==> config.mk <==
export PLATFORM = asap7
export DESIGN_NAME = mips_bus_arbiter
export DESIGN_NICKNAME = d
export VERILOG_FILES = /design/src/rtl/mips_bus_arbiter.sv
export SDC_FILE = /design/constraint.sdc
export NUM_CORES = 1
export LEC_CHECK = 0
export BUFFER_PORTS_ARGS = -buffer_cell BUFx2_ASAP7_75t_R
export CAP_MARGIN = 20
export CORE_UTILIZATION = 30
export CORNER = TC
export CTS_BUF_LIST = BUFx8_ASAP7_75t_R
export DETAILED_ROUTE_END_ITERATION = 8
export PLACE_DENSITY_LB_ADDON = 0.3
export SLEW_MARGIN = 20
export SYNTH_ARGS = -nofsm -noshare
export SYNTH_HDL_FRONTEND = slang
export SYNTH_SLANG_ARGS = --single-unit
==> constraint.sdc <==
# times in ps, capacitances in fF
create_clock -name clk -period 210 [get_ports clk]
set_input_delay 21 -clock clk [delete_from_list [all_inputs] [get_ports clk]]
set_output_delay 21 -clock clk [all_outputs]
set_load 0.5 [all_outputs]
==> src/rtl/mips_bus_arbiter.sv <==
`default_nettype none
// ============================================================================
// Module   : mips_bus_arbiter
// Purpose  : Round-robin arbiter multiplexing CHANNELS requesters onto a single
//            registered Avalon-style memory bus, one transaction at a time.
// Revision : 1.0 - initial release
// ============================================================================
module mips_bus_arbiter #(
  parameter int CHANNELS = 2,
  parameter int ADDR_W   = 32,
  parameter int DATA_W   = 32,
  localparam int BE_W    = DATA_W / 8,
  localparam int GRANT_W = (CHANNELS > 1) ? $clog2(CHANNELS) : 1
) (
  input  logic                       clk,
  input  logic                       reset,
  input  logic [CHANNELS-1:0]        ch_req,
  input  logic [CHANNELS-1:0]        ch_write,
  input  logic [CHANNELS*ADDR_W-1:0] ch_address,
  input  logic [CHANNELS*DATA_W-1:0] ch_writedata,
  input  logic [CHANNELS*BE_W-1:0]   ch_byteenable,
  output logic [CHANNELS-1:0]        ch_ready,
  output logic [DATA_W-1:0]          ch_readdata,
  output logic [GRANT_W-1:0]         grant,
  output logic                       busy,
  output logic [ADDR_W-1:0]          address,
  output logic                       read,
  output logic                       write,
  output logic [DATA_W-1:0]          writedata,
  output logic [BE_W-1:0]            byteenable,
  input  logic                       waitrequest,
  input  logic [DATA_W-1:0]          readdata
);

  localparam int                 c_lane_bits = (BE_W > 1) ? $clog2(BE_W) : 0;
  localparam logic [ADDR_W-1:0]  c_addr_mask = {ADDR_W{1'b1}} << c_lane_bits;
  localparam logic [GRANT_W-1:0] c_last_rst  = GRANT_W'(CHANNELS - 1);

  typedef enum logic [1:0] {
    S_IDLE  = 2'd0,
    S_ISSUE = 2'd1,
    S_RDATA = 2'd2,
    S_RESP  = 2'd3
  } state_t;

  state_t               r_state, w_state_n;
  logic [GRANT_W-1:0]   r_last_grant, w_last_grant_n;
  logic                 r_wr, w_wr_n;

  logic                 w_found;
  logic [GRANT_W-1:0]   w_win;
  logic                 w_sel_wr;
  logic [ADDR_W-1:0]    w_sel_addr;
  logic [DATA_W-1:0]    w_sel_wdata;
  logic [BE_W-1:0]      w_sel_be;

  logic                 w_read_n, w_write_n, w_busy_n, w_ready_set;
  logic [ADDR_W-1:0]    w_address_n;
  logic [DATA_W-1:0]    w_writedata_n, w_readdata_n;
  logic [BE_W-1:0]      w_byteenable_n;
  logic [GRANT_W-1:0]   w_grant_n;
  logic [CHANNELS-1:0]  w_ready_n;

  // Search begins one past the previous winner so every requester is served in turn.
  always_comb begin
    int idx;
    w_found = 1'b0;
    w_win   = '0;
    idx     = 0;
    for (int off = 1; off <= CHANNELS; off++) begin
      idx = int'(r_last_grant) + off;
      if (idx >= CHANNELS) idx = idx - CHANNELS;
      if (!w_found && ch_req[idx]) begin
        w_found = 1'b1;
        w_win   = idx[GRANT_W-1:0];
      end
    end
  end

  assign w_sel_wr    = ch_write[w_win];
  assign w_sel_addr  = ch_address[int'(w_win)*ADDR_W +: ADDR_W];
  assign w_sel_wdata = ch_writedata[int'(w_win)*DATA_W +: DATA_W];
  assign w_sel_be    = ch_byteenable[int'(w_win)*BE_W +: BE_W];

  always_comb begin
    w_state_n      = r_state;
    w_last_grant_n = r_last_grant;
    w_wr_n         = r_wr;
    w_read_n       = read;
    w_write_n      = write;
    w_address_n    = address;
    w_writedata_n  = writedata;
    w_byteenable_n = byteenable;
    w_grant_n      = grant;
    w_readdata_n   = ch_readdata;
    w_ready_set    = 1'b0;
    w_ready_n      = '0;

    case (r_state)
      S_IDLE: begin
        if (w_found) begin
          w_grant_n      = w_win;
          w_last_grant_n = w_win;
          w_wr_n         = w_sel_wr;
          w_address_n    = w_sel_addr & c_addr_mask;
          w_writedata_n  = w_sel_wdata;
          w_byteenable_n = w_sel_be;
          // An empty byte mask completes without touching the bus.
          if (w_sel_be == '0) begin
            w_state_n   = S_RESP;
            w_ready_set = 1'b1;
          end else begin
            w_state_n = S_ISSUE;
            w_read_n  = ~w_sel_wr;
            w_write_n = w_sel_wr;
          end
        end
      end
      S_ISSUE: begin
        if (!waitrequest) begin
          w_read_n  = 1'b0;
          w_write_n = 1'b0;
          if (r_wr) begin
            w_state_n   = S_RESP;
            w_ready_set = 1'b1;
          end else begin
            w_state_n = S_RDATA;
          end
        end
      end
      S_RDATA: begin
        w_readdata_n = readdata;
        w_state_n    = S_RESP;
        w_ready_set  = 1'b1;
      end
      S_RESP: begin
        w_state_n = S_IDLE;
      end
      default: begin
        w_state_n = S_IDLE;
      end
    endcase

    if (w_ready_set) begin
      for (int i = 0; i < CHANNELS; i++) begin
        w_ready_n[i] = (w_grant_n == i[GRANT_W-1:0]);
      end
    end
    w_busy_n = (w_state_n != S_IDLE);
  end

  always_ff @(posedge clk) begin
    if (!reset) begin
      r_state      <= S_IDLE;
      r_last_grant <= c_last_rst;
      r_wr         <= 1'b0;
      read         <= 1'b0;
      write        <= 1'b0;
      address      <= '0;
      writedata    <= '0;
      byteenable   <= '0;
      ch_ready     <= '0;
      ch_readdata  <= '0;
      grant        <= '0;
      busy         <= 1'b0;
    end else begin
      r_state      <= w_state_n;
      r_last_grant <= w_last_grant_n;
      r_wr         <= w_wr_n;
      read         <= w_read_n;
      write        <= w_write_n;
      address      <= w_address_n;
      writedata    <= w_writedata_n;
      byteenable   <= w_byteenable_n;
      ch_ready     <= w_ready_n;
      ch_readdata  <= w_readdata_n;
      grant        <= w_grant_n;
      busy         <= w_busy_n;
    end
  end

endmodule
`default_nettype wire

* Word-level counts from Yosys, hierarchy flattened *
Index checks and enable logic that the tools add are counted.

storage, ports and cells
  bits in registers = 108
  output and inout port bits = 106
  word-level logic and storage cells = 74

cells by class
  add/sub/neg operators = 4
  $lt $le $gt $ge = 5
  equality and inequality tests = 6
  shift-type cells = 3
  multiplexer cells = 33
  bitwise logic cells = 2
  reductions and logical operators = 9

operator list
  cell                                                          number
  variable part select 64 x 7 -> 32 bit                         2
  less-than comparator 32 x 3 -> 1 bit (second input constant)  2
  2-to-1 mux 32 bit                                             2
  2-to-1 mux 1 bit                                              24
  case mux 2 bit (4 select lines)                               1
  variable part select 8 x 4 -> 4 bit                           1
  2-to-1 mux 2 bit                                              3
  inequality test 2 bit (second input constant)                 3
  == test 2 bit (second input constant)                         2
  zero test 4 bit                                               1
  case mux 1 bit (2 select lines)                               2
  AND reduction 2 bit                                           2
  AND reduction 4 bit                                           1
  nonzero test 2 bit                                            2
  subtractor 3 x 2 -> 4 bit (second input constant)             1
  adder 1 x 2 -> 3 bit (second input constant)                  1
  >= comparator 3 x 2 -> 1 bit (second input constant)          1
  case mux 1 bit (3 select lines)                               1
  subtractor 2 x 2 -> 3 bit (second input constant)             1
  adder 1 x 1 -> 2 bit (second input constant)                  1
  == test 2 x 1 -> 1 bit (second input constant)                1
  >= comparator 2 bit (second input constant)                   1
  zero test 2 bit                                               1
  less-than comparator 1 x 2 -> 1 bit (second input constant)   1
  3 further kinds                                               4

* Logic depth before layout (Yosys ltp) *
Gate-level depths: netlist of run 1.

  word-level depth = 16
  depth in mapped cells = 7
  depth with buffers taken out = 5

* Least setup slack after synthesis of run 1 *
Ideal clock, no wire load.

  path kind = register to register
  start = reg r_last_grant
  end = reg ch_ready[0]
  library setup time = 20.6 ps
  arrival time = 217.0 ps
  slack = -27.6 ps
  cell stages (with the launch flop) = 7
  buffers on the path = 1
  period minus slack after synthesis = 237.6 ps
  cells stage by stage = DFFHQNx1 > INVx2 > AO21x2 > BUFx12f > AO21x1 > AO221x1 > AND4x1

on the way
  cells in the longest elaborated chain, start to end = 16
  elaborated cells on any way between the ends = 29
  classes of those cells = add/sub: 4; order compare: 2; shift: 1; mux: 17; bitwise: 1; reduce/logical: 4

RTL lines
  what                                                                RTL line  RTL
  from (decl)                                                         47        logic [GRANT_W-1:0] r_last_grant, w_last_grant_n;
  from (signal assigned)                                              155       r_last_grant <= c_last_rst;
  from (signal assigned)                                              168       r_last_grant <= w_last_grant_n;
  branches (longest 16 deep; another with subtractor 3 x 2 -> 4 bit)  --
  to (signal assigned)                                                175       ch_ready <= w_ready_n;
  to (decl)                                                           22        output logic [CHANNELS-1:0] ch_ready,

Parallel ways; which one is timed is not known. The select of a mux whose other input is x is not followed.
A chain may end at the register's enable or synchronous reset.

* Final worst setup path of run 1 *
  start = reg r_last_grant
  end = reg address[16]

on the way
  cells in the longest elaborated chain, start to end = 11
  elaborated cells on any way between the ends = 22
  classes of those cells = add/sub: 4; order compare: 2; shift: 1; mux: 12; reduce/logical: 3

RTL lines
  what                                                                RTL line  RTL
  branches (longest 11 deep; another with subtractor 3 x 2 -> 4 bit)  --
  to (signal assigned)                                                172       address <= w_address_n;
  to (decl)                                                           26        output logic [ADDR_W-1:0] address,

Parallel ways; which one is timed is not known. The select of a mux whose other input is x is not followed.

==> run metrics, run 1 <==
outcome=finished with violations; failing checks=negative setup slack; Leak Pwr=98.1 nW; first-pass GRT wire length=3.16 mm; post-synthesis compound-gate area fraction=0.212; CP Launch Type=flop; core area=256 um^2; Area Growth Syn to Fin=34.5%; Placement Rows=59; Synth Warn #=1; H-tree depth=3; clk slew on worst S/H paths=20 ps; DP Area=99.3 um^2; Max-slew headroom=0.578; CTS tree=done; Setup WS post-layout=-27.6 ps; Max stage delay cell, worst path=DFFHQNx1; leading area contributor after synthesis=DFFHQNx1; dpl hpwl=1.56 mm; hold path depth=3; fin area=105 um^2; Synth top area share=0.403; VDD IR-drop max=5.13 mV; biggest cell delay along the critical path=63 ps; share of layout cells above drive strength 1=0.638; die height=18.1 um; xor/xnor cell area share of the yosys netlist=0; Mapped Area=78.1 um^2; layout net count=1112; mean routed wirelength per cell=1.98 um; pwr/cell area=16700 nW/um^2; max cap viols=0; Tmin final=238 ps; skew final=3.57 ps; max-slew violations=0; setup slack at placement=-25.5 ps; clk root buf=BUFx8; sequential element share of the synthesized area=0.403; Overflow after GRT=0; main combinational cell family by area after synthesis=simple AND/OR/NAND/NOR gates; Inserted Clock Buffers=9; main area contributors after synthesis=DFFHQNx1 (40%), OA211x2 (15%), AND2x2 (14%); simple logic cell fraction of the synthesized area=0.250; Sum Neg Setup Slack=-1574 ps; Gate Count Post-Synth=643; worst-path fanout max=36; most instantiated cells after synthesis=AND2x2 (123), INVx1 (112), DFFHQNx1 (108); Post-synth ARST share=0; First-pass DRT Iterations=3; 1st-iter DRT viols=115; final setup fails=67; # diodes=0; Reg2Reg Depth=6; vias per std cell=6.18; FF+latch count, synth=108; remaining antenna violation count=0; vias in the first global route=6535; RSZ-0062 raised after global routing=yes; clock insertion delay at the later pin of the skew report=57 ps; reg-to-reg slack, setup=-28 ps; CP Data Required Time=262 ps; total power=0.00176 W; CP Cell Sequence=INVx2, AO21x2, BUFx12f, AND2x2, OR3x1, OA211x2; Worst EP arrival=290 ps; CTS max path bufs=2; DRT Wirelength=2.10 mm; RePlAce Congestion=0.530; Slew @ Worst Pin=135 ps; via count=6552; hold crit path type=primary input to flop; Synth Flop Type=DFFHQNx1; top-level port count=281; Max Clk Rate=4210 MHz; nature of the critical path endpoint=flop; post-synthesis cell type count=27; fillers=1336; die area=329 um^2; GR Util All Layers=0.0754; clock sinks=108; hold violation total from the final report=0; syn avg cell area=0.122 um^2; Tcrit/Tclk final=1.13; post-synthesis adder-cell area fraction=0; Residual DRC=0; most frequent cell after synthesis=AND2x2; kind of critical path=flop to flop; Starting Density=0.305; Die W=18.1 um; I/O Buffers=274; largest net degree at the start of global routing=84
==> cell families after synthesis <==
family / count (synthesis)
buffers and inverters: 168
other: 1
flip-flops: 108
AO/OA/AOI/OAI: 151
AND/OR/NAND/NOR: 215
==> per-layer routing <==
| layer | track usage | wire length, um | vias up |
|---|---|---|---|
| M7 | 0 | 0 | - |
| M6 | 0 | 0 | 0 |
| M5 | 0.0324 | 154 | 0 |
| M4 | 0.0485 | 294 | 157 |
| M3 | 0.133 | 861 | 428 |
| M2 | 0.162 | 785 | 3286 |
| M1 | - | - | 2681 |
==> worst max-delay path, delay by kind of cell, from the launching register on <==
family	cells	cell delay, ps
and+or+nand+nor	2	54
DFF	1	63
AOI/OAI and AO/OA	2	69
buffers and inverters	2	40
==> cell type report <==
cell class / instances / area, um^2 / area share
tap: 118 / 3.44 / 0.0327
sequential: 108 / 31.5 / 0.300
tie: 2 / 0.0875 / 0.000832
clock buffer: 10 / 1.75 / 0.0166
multi-input combinational: 366 / 36.7 / 0.349
inverter: 115 / 5.07 / 0.0483
timing repair buffer: 335 / 26.1 / 0.248
clock inverter: 6 / 0.481 / 0.00458
==> state kept, by name (all words and copies together) (netlist names) <==
name / cells
write: 1
r_state: 2
address: 30
writedata: 32
grant: 1
r_wr: 1
read: 1
ch_readdata: 32
r_last_grant: 1
busy: 1
byteenable: 4
ch_ready: 2
==> path summary, 6_finish.rpt <==
path                          from       endpoint
setup / recovery      r_last_grant    address[16]
hold / removal    ch_byteenable[1]  byteenable[1]
setup reg to reg      r_last_grant    address[16]
hold reg to reg              grant          grant
==> where the power goes <==
group          internal, W  leakage (nW)  switching [W]
clock             0.000175          2.92       0.000218
combinational     0.000352          70.9       0.000252
sequential        0.000738          24.3      0.0000237
total              0.00127          98.1       0.000494
==> through the flow <==
step / hold WS, ps / std cells / utilization
floorplan: 29.5 / 644 / -
global placement: 56.8 / 1008 / 0.387
detailed placement: 56.9 / 1008 / 0.387
CTS: 6.40 / 1057 / 0.406
global route: 5.27 / 1060 / 0.410
finish: 7.92 / 1060 / 0.410
==> cells in the final DEF (no fill, tap or decap), drive strengths merged <==
master	n
NOR2	1
DFFHQN	108
OAI21	3
INV	121
OA21	6
NAND2	6
AOI211	1
AO221	1
AND2	134
BUF	345
OR3	67
OR2	1
AOI21	1
AND4	1
OA211	102
AND3	2
TIELO	2
AO21	37
OR4	2
NOR3	1
==> timing repair <==
| action | CTS | global route |
|---|---|---|
| cloned | 0 | 1 |
| hold buffers | 32 | 0 |
| endpoints found under the hold margin | 32 | 0 |
| setup buffers | 2 | 3 |
| setup endpoints to repair | 70 | 91 |
| resized for setup | 4 | 14 |
| pin swaps | 0 | 6 |
Power figures use the tool's default switching activity.
==> run 2, diff against run 1 <==
CELL_PAD_IN_SITES_DETAIL_PLACEMENT = 0   (was unset)
CELL_PAD_IN_SITES_GLOBAL_PLACEMENT = 1   (was unset)
==> run metrics, run 2 (synthesis results as in run 1) <==
r2r startpoint=r_last_grant; Max-slew headroom=0.777 (+0.199); commonest non-fill, non-tap cells in the layout=BUFx2 (306), INVx1 (112), AND2x2 (108), DFFHQNx1 (108), OA211x2 (102); Layout Cells excl Fill=1073 (+1.2%); CTS max path bufs=2 (unchanged); kind of critical path=flop to flop; GR Util All Layers=0.0801 (+0.00464); hold violation total from the final report=0 (unchanged); top flop regs=ch_readdata x32, writedata x32, address x30; Tmin final=246 ps (+8.19 ps); max-slew violations=0 (unchanged); Sum Neg Setup Slack=-2207 ps (-632 ps); commonest non-fill, non-tap cell in the layout=BUFx2; Setup WS post-layout=-35.8 ps (-8.19 ps); Inserted Clock Buffers=9 (unchanged); First-pass DRT Iterations=4 (+1); I/O Buffers=274 (unchanged); clk root buf=BUFx8; via count=6633 (+1.2%); RSZ-0062 raised after global routing=yes; vias in the first global route=6461 (-1.1%); skew final=3.24 ps (-0.328 ps); Tcrit/Tclk final=1.17 (+0.0390); M2 wire length=844 um (+7.5%); die height=18.1 um (unchanged); hold wc startpoint=ch_byteenable[1]; layout net count=1125 (+1.2%); share of layout cells above drive strength 1=0.643 (+0.00493); Leak Pwr=101 nW (+3.4%); nature of the critical path endpoint=flop; core area=256 um^2 (unchanged); failing checks=negative setup slack; Worst setup startpoint=r_last_grant; Routed M4 length=298 um (+1.4%); remaining antenna violation count=0 (unchanged); max cap viols=0 (unchanged); clk slew on worst S/H paths=20 ps (about the same); clock insertion delay at the later pin of the skew report=56 ps (about the same); pwr/cell area=16900 nW/um^2 (+0.76%); DRT Wirelength=2.27 mm (+8.2%); mean routed wirelength per cell=2.11 um (+6.9%); dpl hpwl=1.65 mm (+6.1%); M3 WL=971 um (+13%); Placement Rows=59 (unchanged); clock sinks=108 (unchanged); first-pass GRT wire length=3.32 mm (+5.4%); VDD IR-drop max=5.92 mV (+15%); outcome=finished with violations; Starting Density=0.305 (unchanged); Worst EP arrival=298 ps (+8 ps); top-level port count=281 (unchanged); CP Launch Type=flop; Max Clk Rate=4070 MHz (-3.3%); H-tree depth=3 (unchanged); worst-path fanout max=11 (-69%); setup slack at placement=-25.7 ps (-0.218 ps); vias per std cell=6.18 (about the same); final setup fails=72 (+7.5%); # diodes=0 (unchanged); Die W=18.1 um (unchanged); Overflow after GRT=0 (unchanged); Slew @ Worst Pin=71.5 ps (-63.7 ps); RePlAce Congestion=0.561 (+5.8%); post-layout util=0.418 (+0.00808); Cells after DPL=1016 (+0.79%); CTS tree=done; hold crit path type=primary input to flop; largest net degree at the start of global routing=47 (-44%); Residual DRC=0 (unchanged); 1st-iter DRT viols=134 (+17%); CP Data Required Time=262 ps (about the same); Area Growth Syn to Fin=37.1%; die area=329 um^2 (unchanged)
-- run 2: cell types whose count changed in the layout (fill, tap and decap cells not counted), sizes merged --
cell	previous run	this run
OA21	6	8
INV	121	119
BUF	345	358
-- run 2: final timing paths --
| kind | endpoint | slack (ps) | cells past startpoint |
|---|---|---|---|
| worst min-delay path | byteenable[1] | 11 | 3 |
| worst min register to register | ch_ready[0] | 74 | 3 |
| worst max-delay path | address[12] | -36 | 6 |
| worst max register to register | address[12] | -36 | 6 |
-- run 2: what timing repair did --
item,4_1_cts,5_1_grt
hold buffers,32,0
setup buffers,1,2
hold endpoints to repair,32,0
pin swaps,3,6
resized for setup,9,29
cloned,1,6
endpoints found under the setup margin,72,101
-- run 2: power breakdown --
group	switching (W)	internal, W	total (W)
Combinational	0.000259	0.000360	0.000619
Sequential	0.0000235	0.000738	0.000762
Clock	0.000222	0.000205	0.000427
-- run 2: layout make-up --
class / count / area, um^2
clock buffers: 12 / 2.10
clock inverters: 4 / 0.379
fillers: 1377 / 149
inverters: 115 / 5.07
multi-input cells: 368 / 37.3
flip-flops and latches: 108 / 31.5
well taps: 118 / 3.44
tie cells: 2 / 0.0875
repair buffers: 346 / 27.3
-- run 2: per-layer routing --
layer  GRT usage  share of wire
M2         0.173           0.37
M3         0.141           0.43
M4        0.0467           0.13
M5        0.0381          0.068
M6             0              0
M7             0              0
-- run 2: through the flow --
stage               cell area (um^2)  hold WS, ps  total power, W
finish                           107         11.1         0.00181
global route                     107         7.83         0.00188
CTS                              105         7.71         0.00181
detailed placement              99.8         56.9         0.00138
global placement                99.8         56.7         0.00138
floorplan                       78.7         29.5         0.00121
-- run 2: worst max-delay path, stage by stage, from the launching register on --
cell and delay, ps:
DFFHQNx1 60, BUFx3 27, OA21x2 38, BUFx6f 28, AND2x2 21, OR3x1 28, OA211x2 36
==> run 3, diff against run 2 <==
CELL_PAD_IN_SITES_DETAIL_PLACEMENT = 1   (was 0)
==> run metrics, run 3 (synthesis results as in run 1) <==
core area=256 um^2 (unchanged); layout net count=1121 (-0.36%); I/O Buffers=274 (unchanged); max-slew violations=0 (unchanged); Setup WS post-layout=-35.6 ps (+0.164 ps); clock insertion delay at the later pin of the skew report=59 ps (+3 ps); vias per std cell=6.27 (+1.4%); commonest non-fill, non-tap cells in the layout=BUFx2 (307), AND2x2 (119), INVx1 (111); Sum Neg Setup Slack=-1953 ps (+254 ps); Residual DRC=0 (unchanged); GR Util All Layers=0.0835 (+0.00345); Max Clk Rate=4070 MHz (about the same); H-tree depth=3 (unchanged); # diodes=0 (unchanged); DRT Wirelength=2.33 mm (+2.6%); top flop regs=ch_readdata x32, writedata x32, address x30; commonest non-fill, non-tap cell in the layout=BUFx2; clk root buf=BUFx8; Die W=18.1 um (unchanged); worst-path fanout max=27 (+16); Starting Density=0.305 (unchanged); clock sinks=108 (unchanged); die height=18.1 um (unchanged); Inserted Clock Buffers=9 (unchanged); Leak Pwr=99.9 nW (-1.6%); Overflow after GRT=0 (unchanged); via count=6704 (+1.1%); vias in the first global route=6715 (+3.9%); Area Growth Syn to Fin=36.1%; biggest cell delay along the critical path=66 ps (+6 ps); CP Cell Sequence=INVx2, AO21x2, BUFx12f, AND2x2, OR3x1, OA211x2; CP Launch Type=flop; nature of the critical path endpoint=flop; Slew @ Worst Pin=62.3 ps (-9.20 ps); CTS max path bufs=2 (unchanged); Max stage delay cell, worst path=DFFHQNx1; clk slew on worst S/H paths=21 ps (about the same); skew final=3.57 ps (+0.333 ps); Max-slew headroom=0.805 (+0.0288); Placement Rows=59 (unchanged); 1st-iter DRT viols=126 (-6.0%); dpl hpwl=1.73 mm (+4.6%); post-layout util=0.415 (-0.00313); First-pass DRT Iterations=4 (unchanged); fin area=106 um^2 (-0.75%); CP Data Required Time=264 ps (+2 ps); VDD IR-drop max=5.51 mV (-7.1%); first-pass GRT wire length=3.47 mm (+4.4%); hold violation total from the final report=0 (unchanged); RSZ-0062 raised after global routing=yes; outcome=finished with violations; max cap viols=0 (unchanged); failing checks=negative setup slack; final setup fails=72 (unchanged); kind of critical path=flop to flop; Tmin final=246 ps (-0.164 ps); CTS tree=done; Fin Hold WS=8.38 ps (-2.75 ps); die area=329 um^2 (unchanged); top-level port count=281 (unchanged); RePlAce Congestion=0.561 (unchanged); mean routed wirelength per cell=2.18 um (+3.0%); share of layout cells above drive strength 1=0.642 (about the same); DP Area=99.8 um^2 (unchanged); Tcrit/Tclk final=1.17 (about the same); remaining antenna violation count=0 (unchanged); hold crit path type=primary input to flop; Worst EP arrival=299 ps (+2 ps); pwr/cell area=16800 nW/um^2 (-0.37%); largest net degree at the start of global routing=47 (unchanged)
run 3: stage by stage:
| step | setup WS [ps] | power, W | instances |
|---|---|---|---|
| finish | -35.6 | 0.00179 | 1069 |
| global route | -38.2 | 0.00185 | 1069 |
| CTS | -30.0 | 0.00179 | 1064 |
| detailed placement | -26.8 | 0.00138 | 1016 |
| global placement | -24.0 | 0.00138 | 1016 |
| floorplan | -19.6 | 0.00121 | 644 |
run 3: final timing paths:
kind,end,from,slack [ps],cells past startpoint
setup reg to reg,address[18],r_last_grant,-36,6
setup / recovery,address[18],r_last_grant,-36,6
hold / removal,read,reset,8,2
hold reg to reg,grant,grant,74,3
run 3: repair_timing:
action	4_1_cts	5_1_grt
pin swaps	1	1
gates cloned	0	3
setup buffers	1	3
hold buffers	32	0
endpoints found under the hold margin	32	0
gates resized for setup	6	16
endpoints found under the setup margin	72	99
run 3: power breakdown:
part	internal, W	leakage [nW]	switching (W)
sequential	0.000738	24.3	0.0000242
clock	0.000179	3.08	0.000233
combinational	0.000357	72.5	0.000257
total	0.00127	99.9	0.000514
run 3: routing by layer:
metal	vias to the layer above	global-route usage	wire, um
M7	-	0	0
M6	0	0	0
M5	2	0.0350	155
M4	144	0.0490	292
M3	404	0.152	996
M2	3455	0.178	884
M1	2699	-	-
run 3: worst max-delay path: cells and delay by family (launching register included):
family / cells / cell delay, ps
flip-flops: 1 / 66
buffers and inverters: 2 / 38
AO/OA/AOI/OAI: 2 / 71
AND/OR/NAND/NOR: 2 / 56
run 3: layout make-up:
type                       count  area, um^2
sequential                   108        31.5
multi-input combinational    366        36.4
fill                        1707         150
tie                            2      0.0875
tap                          118        3.44
clock inverter                 6       0.787
inverter                     115        5.09
clock buffer                  10        1.75
timing repair buffer         344        27.3
